$ cat config.mk
export PLATFORM = ihp-sg13g2
export DESIGN_NAME = sp_frame_rd_flat
export DESIGN_NICKNAME = d
export VERILOG_FILES = /design/src/rtl/sp_pkg.sv /design/src/rtl/sp_frame_rd_if.sv /design/src/rtl/sp_pack.sv /design/src/rtl/sp_frame_rd.sv /design/src/flat_wrapper.sv
export SDC_FILE = /design/constraint.sdc
export NUM_CORES = 1
export LEC_CHECK = 0
export ABC_AREA = 0
export BUFFER_PORTS_ARGS = -buffer_cell sg13g2_buf_2
export CORE_AREA = 25 25 232 214
export DETAILED_ROUTE_END_ITERATION = 16
export DIE_AREA = 0 0 257 239
export GPL_ROUTABILITY_DRIVEN = 0
export SYNTH_ARGS = -nofsm -noshare
export SYNTH_HDL_FRONTEND = slang
export SYNTH_HIERARCHICAL = 1
export SYNTH_SLANG_ARGS = --single-unit
$ cat constraint.sdc
create_clock -name clk -period 2.8 [get_ports clk]
set_clock_uncertainty 0.15 [all_clocks]
set_input_delay 0.56 -clock clk [delete_from_list [all_inputs] [get_ports clk]]
set_output_delay 0.56 -clock clk [all_outputs]
set_load 0.1 [all_outputs]
$ cat src/rtl/sp_pkg.sv
// Shared types and default constants for the SP frame reader.
// State codes, SPI command bytes and the power-up delay default.
package sp_pkg;

    typedef enum logic [2:0] {
        SP_S_IDLE    = 3'd0,
        SP_S_DELAY   = 3'd1,
        SP_S_RST     = 3'd2,
        SP_S_WAIT    = 3'd3,
        SP_S_CYCLE   = 3'd4,
        SP_S_UPDATE  = 3'd5,
        SP_S_READOUT = 3'd6,
        SP_S_FLUSH   = 3'd7
    } sp_state_e;

    localparam int         SP_DLY_CYC_DEF   = 40000;
    localparam logic [7:0] SP_CMD_IDLE_DEF  = 8'hE0;
    localparam logic [7:0] SP_CMD_CYCLE_DEF = 8'h00;

endpackage

$ cat src/rtl/sp_frame_rd_if.sv
// Packed-word output stream of the SP frame reader.
// A word transfers on every clk edge where dout_valid and dout_ready are both high;
// once raised, dout_valid and dout/dout_last stay stable until that transfer.
interface sp_frame_rd_if #(
    parameter int W = 32
);
    logic [W-1:0] dout;
    logic         dout_valid;
    logic         dout_ready;
    logic         dout_last;

    modport master (output dout, output dout_valid, output dout_last, input dout_ready);
    modport slave  (input dout, input dout_valid, input dout_last, output dout_ready);
endinterface

$ cat src/rtl/sp_pack.sv
// Byte-to-word packer: fills lanes from bit 0 upward, flushes partial words
// zero-padded, and drops (flagging overflow) a word that finds the output occupied.
module sp_pack #(
    parameter int BYTES = 4
) (
    input  logic       clk,
    input  logic       nrst,
    input  logic       byte_vld,
    input  logic [7:0] byte_in,
    input  logic       byte_eof,
    input  logic       flush,
    output logic       mid_word,
    output logic       overflow,
    sp_frame_rd_if.master out_if
);
    localparam int         W         = 8 * BYTES;
    localparam logic [3:0] LAST_LANE = 4'(BYTES - 1);

    logic [3:0]   lane;
    logic [W-1:0] acc_q;
    logic [W-1:0] acc_nxt;
    logic         word_done;
    logic         word_last;

    always_comb begin
        acc_nxt = acc_q;
        if (byte_vld) acc_nxt[8*int'(lane) +: 8] = byte_in;
        mid_word  = (lane != LAST_LANE);
        word_done = flush || (byte_vld && !mid_word);
        word_last = flush || (byte_vld && byte_eof);
    end

    always_ff @(posedge clk or negedge nrst) begin
        if (!nrst) begin
            lane              <= '0;
            acc_q             <= '0;
            overflow          <= 1'b0;
            out_if.dout       <= '0;
            out_if.dout_valid <= 1'b0;
            out_if.dout_last  <= 1'b0;
        end else if (word_done) begin
            // Clearing the accumulator here is what zero-fills lanes of a short word.
            lane  <= '0;
            acc_q <= '0;
            if (out_if.dout_valid && !out_if.dout_ready) begin
                overflow <= 1'b1;
            end else begin
                out_if.dout       <= acc_nxt;
                out_if.dout_valid <= 1'b1;
                out_if.dout_last  <= word_last;
            end
        end else begin
            if (byte_vld) begin
                lane  <= lane + 1'b1;
                acc_q <= acc_nxt;
            end
            if (out_if.dout_ready) out_if.dout_valid <= 1'b0;
        end
    end

endmodule

$ cat src/rtl/sp_frame_rd.sv
// SP sensor frame reader: power-up sequencing, per-frame CYCLE commands and byte readout.
// Optional macro SP_RD_DEBUG_EN adds a debug input that substitutes a byte counter.
module sp_frame_rd
    import sp_pkg::*;
#(
    parameter int         BYTES     = 4,
    parameter int         DLY_CYC   = SP_DLY_CYC_DEF,
    parameter int         FCNT_W    = 16,
    parameter logic [7:0] CMD_IDLE  = SP_CMD_IDLE_DEF,
    parameter logic [7:0] CMD_CYCLE = SP_CMD_CYCLE_DEF
) (
    input  logic              clk,
    input  logic              nrst,
    input  logic              start,
    input  logic              stop,
    input  logic [FCNT_W-1:0] n_frames,
    sp_frame_rd_if.master     out_if,
    output logic [FCNT_W-1:0] frame_cnt,
    output logic              busy,
    output logic              overflow,
    output logic              spi_req,
    output logic [7:0]        spi_cmd,
    input  logic              spi_rdy,
    input  logic              spi_done,
    output logic              SP_CLK,
    output logic              SP_NRST,
    output logic [7:0]        SP_DIN,
    input  logic [7:0]        SP_DOUT,
    input  logic              SP_UPDATE,
    input  logic              SP_EOF,
`ifdef SP_RD_DEBUG_EN
    input  logic              debug,
`endif
    output logic [2:0]        state_dbg
);
    localparam logic [2:0] S_IDLE    = SP_S_IDLE;
    localparam logic [2:0] S_DELAY   = SP_S_DELAY;
    localparam logic [2:0] S_RST     = SP_S_RST;
    localparam logic [2:0] S_WAIT    = SP_S_WAIT;
    localparam logic [2:0] S_CYCLE   = SP_S_CYCLE;
    localparam logic [2:0] S_UPDATE  = SP_S_UPDATE;
    localparam logic [2:0] S_READOUT = SP_S_READOUT;
    localparam logic [2:0] S_FLUSH   = SP_S_FLUSH;

    logic [2:0]        state;
    logic [2:0]        state_nxt;
    logic [31:0]       dly_cnt;
    logic              stop_seen;
    logic              byte_acc;
    logic              eof_acc;
    logic              mid_word;
    logic [7:0]        byte_in;
    logic [FCNT_W-1:0] cnt_inc;

    function automatic logic acq_end(input logic [FCNT_W-1:0] cnt, input logic stp,
                                     input logic [FCNT_W-1:0] nf);
        return stp || ((nf != '0) && (cnt >= nf));
    endfunction

    always_comb begin
        byte_acc  = (state == S_READOUT) && SP_UPDATE;
        eof_acc   = byte_acc && SP_EOF;
        cnt_inc   = (&frame_cnt) ? frame_cnt : frame_cnt + 1'b1;
        state_nxt = state;
        case (state)
            S_IDLE:    if (spi_rdy) state_nxt = S_DELAY;
            S_DELAY:   if (dly_cnt == 32'(DLY_CYC - 1)) state_nxt = S_RST;
            S_RST:     if (spi_done) state_nxt = S_WAIT;
            S_WAIT:    if (start) state_nxt = S_CYCLE;
            S_CYCLE:   if (spi_done) state_nxt = S_UPDATE;
            S_UPDATE:  if (!SP_UPDATE) state_nxt = S_READOUT;
            S_READOUT: if (eof_acc) begin
                if (mid_word) state_nxt = S_FLUSH;
                else state_nxt = acq_end(cnt_inc, stop_seen || stop, n_frames) ? S_WAIT : S_CYCLE;
            end
            S_FLUSH:   state_nxt = acq_end(frame_cnt, stop_seen || stop, n_frames) ? S_WAIT : S_CYCLE;
            default:   state_nxt = S_IDLE;
        endcase
    end

    always_ff @(posedge clk or negedge nrst) begin
        if (!nrst) begin
            state     <= S_IDLE;
            dly_cnt   <= '0;
            frame_cnt <= '0;
            stop_seen <= 1'b0;
        end else begin
            state   <= state_nxt;
            dly_cnt <= (state == S_DELAY && state_nxt == S_DELAY) ? dly_cnt + 1'b1 : '0;
            if (state == S_WAIT && start) frame_cnt <= '0;
            else if (eof_acc) frame_cnt <= cnt_inc;
            // The stop request is scoped to the frame issued by the most recent CYCLE command.
            if (state == S_WAIT || (state != S_CYCLE && state_nxt == S_CYCLE)) stop_seen <= 1'b0;
            else if (stop) stop_seen <= 1'b1;
        end
    end

`ifdef SP_RD_DEBUG_EN
    logic [7:0] dbg_cnt;

    always_ff @(posedge clk or negedge nrst) begin
        if (!nrst) dbg_cnt <= '0;
        else if (byte_acc && debug) dbg_cnt <= dbg_cnt + 1'b1;
    end

    assign byte_in = debug ? dbg_cnt : SP_DOUT;
`else
    assign byte_in = SP_DOUT;
`endif

    sp_pack #(.BYTES(BYTES)) u_pack (
        .clk      (clk),
        .nrst     (nrst),
        .byte_vld (byte_acc),
        .byte_in  (byte_in),
        .byte_eof (SP_EOF),
        .flush    (state == S_FLUSH),
        .mid_word (mid_word),
        .overflow (overflow),
        .out_if   (out_if)
    );

    assign spi_req   = (state == S_RST || state == S_CYCLE) && spi_rdy;
    assign spi_cmd   = (state == S_RST) ? CMD_IDLE : (state == S_CYCLE) ? CMD_CYCLE : 8'h00;
    assign busy      = (state != S_WAIT);
    assign SP_CLK    = clk;
    assign SP_NRST   = (state != S_IDLE);
    assign SP_DIN    = 8'h00;
    assign state_dbg = state;

endmodule
$ cat src/flat_wrapper.sv
// flat-port wrapper written by rule: the top's interface ports become plain ports
module sp_frame_rd_flat import sp_pkg::*;
#(
    parameter int         BYTES     = 4,
    parameter int         DLY_CYC   = SP_DLY_CYC_DEF,
    parameter int         FCNT_W    = 16,
    parameter logic [7:0] CMD_IDLE  = SP_CMD_IDLE_DEF,
    parameter logic [7:0] CMD_CYCLE = SP_CMD_CYCLE_DEF
)
  (clk, nrst, start, stop, n_frames, frame_cnt, busy, overflow, spi_req, spi_cmd, spi_rdy, spi_done, SP_CLK, SP_NRST, SP_DIN, SP_DOUT, SP_UPDATE, SP_EOF, state_dbg, out_if_dout, out_if_dout_valid, out_if_dout_last, out_if_dout_ready);
  sp_frame_rd_if out_if_i ();
  input  logic clk;
  input  logic nrst;
  input  logic start;
  input  logic stop;
  input  logic [FCNT_W-1:0] n_frames;
  output logic [FCNT_W-1:0] frame_cnt;
  output logic busy;
  output logic overflow;
  output logic spi_req;
  output logic [7:0] spi_cmd;
  input  logic spi_rdy;
  input  logic spi_done;
  output logic SP_CLK;
  output logic SP_NRST;
  output logic [7:0] SP_DIN;
  input  logic [7:0] SP_DOUT;
  input  logic SP_UPDATE;
  input  logic SP_EOF;
  output logic [2:0] state_dbg;
  output wire logic [$bits(out_if_i.dout)-1:0] out_if_dout;
  output wire logic [$bits(out_if_i.dout_valid)-1:0] out_if_dout_valid;
  output wire logic [$bits(out_if_i.dout_last)-1:0] out_if_dout_last;
  input wire logic [$bits(out_if_i.dout_ready)-1:0] out_if_dout_ready;
  assign out_if_dout = out_if_i.dout;
  assign out_if_dout_valid = out_if_i.dout_valid;
  assign out_if_dout_last = out_if_i.dout_last;
  assign out_if_i.dout_ready = out_if_dout_ready;
  sp_frame_rd #(.BYTES(BYTES), .DLY_CYC(DLY_CYC), .FCNT_W(FCNT_W), .CMD_IDLE(CMD_IDLE), .CMD_CYCLE(CMD_CYCLE)) u_core (.clk(clk), .nrst(nrst), .start(start), .stop(stop), .n_frames(n_frames), .out_if(out_if_i), .frame_cnt(frame_cnt), .busy(busy), .overflow(overflow), .spi_req(spi_req), .spi_cmd(spi_cmd), .spi_rdy(spi_rdy), .spi_done(spi_done), .SP_CLK(SP_CLK), .SP_NRST(SP_NRST), .SP_DIN(SP_DIN), .SP_DOUT(SP_DOUT), .SP_UPDATE(SP_UPDATE), .SP_EOF(SP_EOF), .state_dbg(state_dbg));
endmodule
Word level (Yosys, flattened, before mapping) --
Cells that the tools add are included. Widths: inputs -> output; s select.
Word-level totals: flip-flop bits (word level) 123, bits in latches 0, memory bits (writable) 0, memory bits (read-only) 0, input port bits 33, output and inout bits 74, word-level logic and storage cells 90, memories kept 0
Cells by class: add/subtract/negate cells 4, $mul 0, divide/modulo/power cells 0, magnitude comparators 2, eq/ne operators 14, shift-type cells 2, mux-type cells 27, bitwise gates (word level) 1, reduce and logical (&&, ||, !) cells 30
Operators with widths (count):
- $mux 32 | 4
- $mux 16 | 3
- $neg 7->33 | 1
- $shift 8x33->32 const A | 1
- $shiftx 8x33->32 | 1
- $add 32x1->32 const B | 1
- $bwmux 32 | 1
- $eq 32x16->1 const B | 1
- $ge 16x16->1 | 2
- $mux 3 | 10
- $pmux 3 s8 | 1
- $add 16x1->16 const B | 1
- $reduce_and 16->1 | 1
- $reduce_bool 16->1 | 1
- $eq 3x3->1 const B | 5
- $logic_and 1x1->1 | 10
- $mux 4 | 2
- $mux 8 | 1
- $reduce_bool 2->1 | 4
- $logic_or 1x1->1 | 7
- $eq 3x1->1 const B | 2
- $eq 3x2->1 const B | 2
- $reduce_and 2->1 | 3
- $mux 1 | 5
- 9 further kinds | 10

Longest topological paths before layout --
Gate-level depths: netlist of the first run.
depth after elaboration 13, depth in mapped cells 11, depth with buffers taken out 8

By module --
Netlist of the first run, hierarchy kept.
By module, submodules not included:
- sp_frame_rd | times used 1, cells an instance 542, area each 7299.1 um^2, seq. area each 2547.4 um^2
- sp_pack | times used 1, cells an instance 291, area each 5989.0 um^2, seq. area each 3478.2 um^2

==> results.cfg, run 1 <==
[floorplan]
fp.dieW_um = 257
pin_count = 107
initial_core_util_pct = 34.8
num_tap_cells = 0
core_area_mm2 = 0.0382
die_y_um = 239
fp-row-count = 49
die_area_mm2 = 0.0614

[placed_design]
dpl-instance-area_mm2 = 0.0140
placedCellCount = 933
port_buffers = 93
dp_hpwl_um = 22200

[critical_path]
startpoint = clk
rrSetupSlack_ns = 0.59
critPathLaunchType = clock port
regToRegEndpoint = u_core/state_dbg[0]
rr_worst_depth = 8
worstSetupPathType = clk -> out
worst_setup_path_end_kind = primary output
regToRegStartpoint = u_core/frame_cnt[3]
required_ns = 2.09
crit_end = SP_CLK
cp.arrival_ns = 1.94
crit_path_max_fanout = 16

[power_and_ir_drop]
p_total_mw = 7.93
cellPowerDensity_mw_per_mm2 = 509
peakVddDrop_mv = 9.22
p_leak_nw = 1510

[logic_synthesis]
yosysUniqueCellTypes = 34
synth_area_leaders = dfrbpq_1 45%, mux2_1 9.3%, nor2_1 4.5%, o21ai_1 3.9%, buf_1 3.1%
synth_seq_cells = 123
synth_seq_area_share_pct = 45.3
synthFlopType = dfrbpq_1
yosys_warnings = 5
synth.most_common_cell = dfrbpq_1
yosysTopAreaCellShare_pct = 45.3
syn-cell-area_mm2 = 0.0133
netlist_top_cells_count = 123 x dfrbpq_1, 83 x nor2_1, 68 x mux2_1
yosysTopAreaCell = dfrbpq_1
avgSynthCellArea_um2 = 16.0
syn_inst = 833

[timing]
tightest_slew_ns = 0.563
drv_fanout = 1
relSlewSlack_pct = 77.5
worst_hold_slack_ns = 0.122
finalSetupViolations = 0
rsz0062_at_grt = false
slew_violations = 0
fin_setup_tns_ns = 0
hold_violations = 0

[global_routing]
grt_pass1_vias = 6552
grt_max_degree = 17
gr-total-overflow = 0
grtUsageTotal_pct = 6.19
grt_first_pass_wirelength_um = 44200
grt_antenna_before_repair = 0

[outcome]
status = complete, but fails checks
violations = max-fanout violations

[layout]
syn2layout_area_growth_pct = 17.1
num-nets-final = 1017
antenna_cells = 0
final_layout_size_suffix_gt1_share_pct = 15.6
final_area_mm2 = 0.0156
instances_no_fill = 987

[route]
antenna_left = 0
viasPerCell = 6.35
routed_wl_um = 28600
drtIter0Drc = 365
drc = 0
routedWlPerCell_um = 29.0
num_vias = 6266
dr.pass1.iters = 4

[clocking]
cts_root_buffer = buf_8
cts_setup_buffers = 0
clockBufferDepth = 3
cts_hold_buffers = 0
cts_max_level = 5
cts_buffers = 49
cts_resized = 0
clk_pin_slew_ns = 0.02
clk_latency_ns = 0.36
cts_tree = done

[job]
maxCapViolCount = 0

[hold_path]
min_path_type = reg -> reg
worst min-delay path by stage:
stage                                  startpoint                       to  slack (ns)  cells after the start
after CTS                 u_core/u_pack/acc_q[26]  u_core/u_pack/acc_q[26]        0.12                      1
after global placement    u_core/u_pack/acc_q[24]  u_core/u_pack/acc_q[24]        0.11                      1
after detailed placement  u_core/u_pack/acc_q[26]  u_core/u_pack/acc_q[26]        0.12                      1
final                     u_core/u_pack/acc_q[26]  u_core/u_pack/acc_q[26]        0.12                      1
after global routing      u_core/u_pack/acc_q[24]  u_core/u_pack/acc_q[24]        0.13                      1
after floorplan           u_core/u_pack/acc_q[24]  u_core/u_pack/acc_q[24]        0.10                      1
placed cells by master (no fill, tap or decap), drive strengths merged:
cell type,n
or4,3
nand3b,4
and2,22
nor3,29
dfrbpq,123
inv,62
a21o,12
nand3,30
nand2b,31
a22oi,15
nand2,54
xnor2,18
a21oi,23
nor2b,28
and3,7
a221oi,15
or2,4
mux2,68
nor2,83
and4,9
buf,211
nor4,23
nand4,21
xor2,20
tielo,13
o21ai,57
or3,2
cell families (layout without fill, tap and decap cells):
group / after synthesis / in the layout / synth area share (%)
xor+xnor: 38 / 38 / 4.15
flops: 123 / 123 / 45.3
compound gates: 122 / 122 / 9.47
mux: 68 / 68 / 9.28
simple gates: 350 / 350 / 24.2
buf+inv: 131 / 273 / 7.54
other cells: 1 / 13 / 0.0546
per-stage QoR:
stage	setup slack (ns)	util, %
after floorplan	0.0520	-
after global placement	0.517	36.7
after detailed placement	0.517	36.7
after CTS	0.118	40.7
after global routing	0.0942	40.7
final	0.146	40.7
per-layer routing:
metal | track usage (%) | wire length [um] | up-vias
Metal5 | 0 | 0 | -
Metal4 | 0 | 577 | 0
Metal3 | 10.9 | 13600 | 118
Metal2 | 14.1 | 14400 | 2917
Metal1 | - | - | 3231
area by class of cell:
cell class | count | area [um^2]
Multi-Input combinational cell | 578 | 6250
Fill cell | 2332 | 22700
Inverter | 58 | 316
Timing Repair Buffer | 160 | 1330
Clock buffer | 51 | 1520
Clock inverter | 4 | 21.8
Sequential cell | 123 | 6030
Tie cell | 13 | 94.3
worst max-delay path: stages:
cell    delay [ns]
buf_8         0.15
buf_16        0.12
buf_8         0.07
buf_2         0.19
report_power, final:
part / total [mW] / internal (mW) / switching [mW]
clock network: 2.42 / 1.71 / 0.712
logic: 2.39 / 0.640 / 1.75
registers: 3.12 / 2.94 / 0.178
registers in the layout, indices dropped and copies added, names as in the netlist:
signal / cells
u_core/frame_cnt: 16
u_core/u_pack/out_if.dout: 32
u_core/stop_seen: 1
u_core/u_pack/overflow: 1
u_core/state_dbg: 3
u_core/dly_cnt: 32
u_core/u_pack/lane: 4
u_core/u_pack/out_if.dout_last: 1
u_core/u_pack/acc_q: 32
u_core/u_pack/out_if.dout_valid: 1
Note: power is estimated with default switching activity, not from simulation.
==> run 2: changes to the inputs <==
==> constraint.sdc (replaced) <==
create_clock -name clk -period 2.5 [get_ports clk]
set_clock_uncertainty 0.15 [all_clocks]
set_input_delay 0.5 -clock clk [delete_from_list [all_inputs] [get_ports clk]]
set_output_delay 0.5 -clock clk [all_outputs]
set_load 0.1 [all_outputs]
==> run 2 against run 1 <==
Effect of this change:
- the run still ends with max-fanout violations unresolved
- total power rose by 12%
- sequential power rose by 12%
- first-iteration DRC count rose by 3.6%
- cell area rose by 0.28%
- largest cell class unchanged
==> results.cfg, run 2 (synthesis gave the netlist of run 1 again) <==
[clocking]
cts_max_level = 5
clk_pin_slew_ns = 0.02
cts_hold_buffers = 0
cts_buffers = 49
clk_latency_ns = 0.37
clockBufferDepth = 3
cts_setup_buffers = 0
cts_tree = done
cts_root_buffer = buf_8
cts_resized = 0

[global_routing]
grt_max_degree = 17
grtUsageTotal_pct = 6.17
grt-busiest-layer = Metal2
gr-total-overflow = 0
grt_antenna_before_repair = 0
grt_pass1_vias = 6555
grtUsagemetal3_pct = 10.9
use_metal2_pct = 14.0
grt_first_pass_wirelength_um = 44100
metal4_usage_pct = 0.0629

[route]
viasPerCell = 6.34
drtIter0Drc = 378
drc = 0
routedWlPerCell_um = 28.7
num_vias = 6287
dr.pass1.iters = 5
routed_wl_um = 28500
antenna_left = 0

[floorplan]
initial_core_util_pct = 34.8
fp-row-count = 49
die_area_mm2 = 0.0614
die_y_um = 239
pin_count = 107
fp.dieW_um = 257
num_tap_cells = 0
core_area_mm2 = 0.0382

[critical_path]
max_stage_delay_ns = 0.15
required_ns = 1.85
worstSetupPathType = clk -> out
cp.arrival_ns = 1.74
crit_top_cell = buf_8
worst_setup_path_end_kind = primary output
crit_path_max_fanout = 16
slowest_stage = buf_8
crit_chain = buf_8, buf_16, buf_8, buf_4
critPathLaunchType = clock port

[timing]
finalSetupViolations = 0
fin_setup_tns_ns = 0
drv_fanout = 1
relSlewSlack_pct = 77.1
rsz0062_at_grt = false
slew_violations = 0
tightest_slew_ns = 0.575
worst_hold_slack_ns = 0.121
hold_violations = 0

[layout]
antenna_cells = 0
layout_common_cells = 123 x dfrbpq_1, 97 x buf_2, 83 x nor2_1
largestRegisters = u_core/dly_cnt: 32 flops, u_core/u_pack/acc_q: 32 flops, u_core/u_pack/out_if.dout: 32 flops
syn2layout_area_growth_pct = 17.4
final_layout_size_suffix_gt1_share_pct = 15.9
num-nets-final = 1022
layout_commonest_cell = dfrbpq_1
final_util_pct = 40.8

[power_and_ir_drop]
seq_power_share_pct = 39.2
power.switching_mw = 2.96
peakVddDrop_mv = 5.38
power.share.clock_pct = 30.7
p_leak_nw = 1500
cellPowerDensity_mw_per_mm2 = 570
p_sw_share_pct = 33.3
p_int_mw = 5.93
comb_power_share_pct = 30.1

[placed_design]
dp_hpwl_um = 22100
port_buffers = 93

[hold_path]
min_path_type = reg -> reg

[outcome]
violations = max-fanout violations
status = complete, but fails checks

[job]
maxCapViolCount = 0
-- run 2: worst paths after layout --
path / from / end / slack (ns) / cells after the start
setup / recovery: clk / SP_CLK / 0.11 / 4
hold reg to reg: u_core/u_pack/acc_q[25] / u_core/u_pack/acc_q[25] / 0.12 / 1
max in group asynchronous: nrst / u_core/u_pack/out_if.dout[8] / 1.28 / 4
min in group asynchronous: nrst / u_core/u_pack/acc_q[28] / 0.22 / 1
hold / removal: u_core/u_pack/acc_q[25] / u_core/u_pack/acc_q[25] / 0.12 / 1
setup reg to reg: u_core/frame_cnt[4] / u_core/state_dbg[1] / 0.18 / 8
-- run 2: critical path: cells and delay by family --
kind	cells	cell delay, ns
buffers and inverters	4	0.47
-- run 2: per-stage QoR --
stage               cells  total power [mW]  area [um^2]  worst slack, ns
floorplan             845              5.67        13400            0.122
global placement      938              6.25        14100            0.311
detailed placement    938              6.26        14100            0.288
CTS                   991              8.94        15600           0.0218
global route          991              9.26        15600           0.0350
finish                991              8.89        15600            0.109
-- run 2: power groups by stage --
stage                     registers, mW  clock network (mW)  logic, mW
final                              3.49                2.73       2.68
after global routing               3.53                2.87       2.86
after CTS                          3.49                2.74       2.70
after detailed placement           3.51              0.0661       2.69
after global placement             3.51              0.0661       2.68
after floorplan                    4.44              0.0624       1.17
-- run 2: layout make-up --
cell class	instances	area (um^2)
fillers	2370	22600
multi-input cells	578	6260
flip-flops and latches	123	6030
clock buffers	50	1520
repair buffers	165	1370
inverters	58	316
tie cells	13	94.3
clock inverters	4	21.8
-- run 2: metal layers --
layer | wire [um] | vias to the layer above
Metal1 | - | 3245
Metal2 | 14300 | 2910
Metal3 | 13500 | 127
Metal4 | 663 | 5
Metal5 | 17 | -
==> run 3: changes to the inputs <==
==> constraint.sdc (replaced) <==
create_clock -name clk -period 1.9 [get_ports clk]
set_clock_uncertainty 0.15 [all_clocks]
set_input_delay 0.38 -clock clk [delete_from_list [all_inputs] [get_ports clk]]
set_output_delay 0.38 -clock clk [all_outputs]
set_load 0.1 [all_outputs]
==> run 3 against run 2 <==
Effect of this change:
- the run still ends with max-fanout violations unresolved
- worst setup slack worse by 0.063 ns
- combinational power up 35%
- flip-flop and latch count did not move
- count of clock-buffer cells in the layout increased by 4
- non-clock buffer count is 48 higher
- cell count increased by 5.2%
- clock power increased by 36%
- global-route usage rose by 0.10 points
- cell area is 3.8% higher
- die area did not move
- critical endpoint is now u_core/state_dbg[0]
- largest power group unchanged
- highest routed layer unchanged
==> results.cfg, run 3 (synthesis gave the netlist of run 1 again) <==
[outcome]
status = complete, but fails checks
violations = max-fanout violations

[timing]
worst_hold_slack_ns = 0.121
slew_violations = 0
drv_fanout = 1
min_period_ns = 1.85
hold_violations = 0
period_share_pct = 97.6
relSlewSlack_pct = 85.9
rsz0062_at_grt = true
max_freq_mhz = 539
finalSetupViolations = 0
tightest_slew_ns = 0.353

[floorplan]
die_y_um = 239
fp.dieW_um = 257
initial_core_util_pct = 34.8
fp-row-count = 49
num_tap_cells = 0
die_area_mm2 = 0.0614
core_area_mm2 = 0.0382
pin_count = 107

[global_routing]
grtUsageTotal_pct = 6.27
grt_pass1_vias = 6648
gr-total-overflow = 0
grt_max_degree = 17
grt_antenna_before_repair = 0
grt_first_pass_wirelength_um = 44900

[power_and_ir_drop]
comb_power_share_pct = 30.3
cellPowerDensity_mw_per_mm2 = 734
peakVddDrop_mv = 11.4
power.share.clock_pct = 31.2
p_leak_nw = 1470
power.switching_mw = 3.91
p_int_mw = 7.98
p_sw_share_pct = 32.9
seq_power_share_pct = 38.5

[hold_path]
min_path_type = reg -> reg
hold_path_depth = 1
worst_hold_path.endpoint = u_core/u_pack/acc_q[27]
min_from = u_core/u_pack/acc_q[27]

[route]
viasPerCell = 6.18
routedWlPerCell_um = 27.9
drc = 0
num_vias = 6443
dr.pass1.iters = 5
dr_wl_metal3_um = 13100
wl_metal4_um = 938
wl_metal2_um = 15100
drtIter0Drc = 401
routed_wl_um = 29100
antenna_left = 0

[layout]
final_util_pct = 42.4
final_layout_size_suffix_gt1_share_pct = 19.5
antenna_cells = 0
layout_common_cells = 113 x buf_2, 109 x dfrbpq_1, 99 x buf_1
final_area_mm2 = 0.0162
syn2layout_area_growth_pct = 21.9
layout_commonest_cell = buf_2
largestRegisters = u_core/dly_cnt: 32 flops, u_core/u_pack/acc_q: 32 flops, u_core/u_pack/out_if.dout: 32 flops
num-nets-final = 1070

[critical_path]
regToRegStartpoint = u_core/frame_cnt[4]
worstSetupPathType = reg -> reg
worst_setup_path_end_kind = flip-flop
crit_path_max_fanout = 7
rrSetupSlack_ns = 0.05
regToRegEndpoint = u_core/state_dbg[0]
required_ns = 1.91
rr_worst_depth = 10
critPathLaunchType = flip-flop
cp.arrival_ns = 1.87

[clocking]
cts_root_buffer = buf_8
cts_max_level = 5
clk_latency_ns = 0.28
clockBufferDepth = 3
cts_hold_buffers = 0
cts_tree = done
cts_buffers = 49
clk_pin_slew_ns = 0.03

[placed_design]
port_buffers = 93
dpl-instance-area_mm2 = 0.0145
dp_hpwl_um = 22600

[job]
maxCapViolCount = 0
==> run 3: final cells by class <==
cell class / instances / area [um^2]
Timing Repair Buffer: 213 / 1800
Fill cell: 2366 / 22000
Clock buffer: 54 / 1600
Clock inverter: 4 / 21.8
Sequential cell: 123 / 6050
Tie cell: 13 / 94.3
Inverter: 58 / 316
Multi-Input combinational cell: 578 / 6320
==> run 3: per-stage QoR <==
stage	worst slack [ns]	power, mW	TNS (ns)	cells
5_1_grt	-0.0515	12.4	-0.138	1043
4_1_cts	0.00904	12.0	0	1040
6_report	0.0458	11.9	0	1043
3_5_place_dp	-0.0522	8.29	-0.111	982
2_1_floorplan	-0.106	7.52	-0.360	845
3_3_place_gp	-0.0259	8.26	-0.0500	982
==> run 3: worst max path at each step <==
stage	from	to	slack [ns]	depth (start not counted)
detailed placement	u_core/frame_cnt[4]	u_core/state_dbg[1]	-0.05	9
CTS	clk	SP_CLK	0.009	4
floorplan	u_core/frame_cnt[7]	u_core/state_dbg[0]	-0.11	10
global placement	u_core/frame_cnt[4]	u_core/state_dbg[0]	-0.03	9
global route	u_core/frame_cnt[2]	u_core/state_dbg[1]	-0.05	11
finish	u_core/frame_cnt[4]	u_core/state_dbg[0]	0.05	10
==> run 3: timing repair <==
action	4_1_cts	5_1_grt
gates resized for setup	5	12
pin swaps	1	5
endpoints found under the hold margin	0	0
setup buffers	1	3
setup endpoints to repair	5	7
==> run 3: layer usage <==
metal	GRT usage [%]	vias to the layer above	part of all wire, %
Metal3	10.3	185	45
Metal2	15.1	2911	52
Metal4	0.0629	3	3.2
Metal1	-	3344	-
Metal5	0	-	0.048
==> run 3: worst max-delay path, cell delays in order (launching register included) <==
cell	delay, ns
dfrbpq_2	0.20
nand4_1	0.15
buf_4	0.13
nor4_2	0.20
mux2_1	0.21
a221oi_1	0.18
buf_1	0.11
nand3b_1	0.09
a22oi_1	0.09
buf_2	0.12
a21o_1	0.10
==> run 3: power groups by stage <==
stage / Combinational [mW] / Sequential [mW] / Clock [mW]
after global placement: 3.58 / 4.59 / 0.0870
after global routing: 3.86 / 4.63 / 3.91
final: 3.61 / 4.58 / 3.71
after CTS: 3.63 / 4.58 / 3.76
after detailed placement: 3.60 / 4.60 / 0.0870
after floorplan: 1.57 / 5.86 / 0.0821
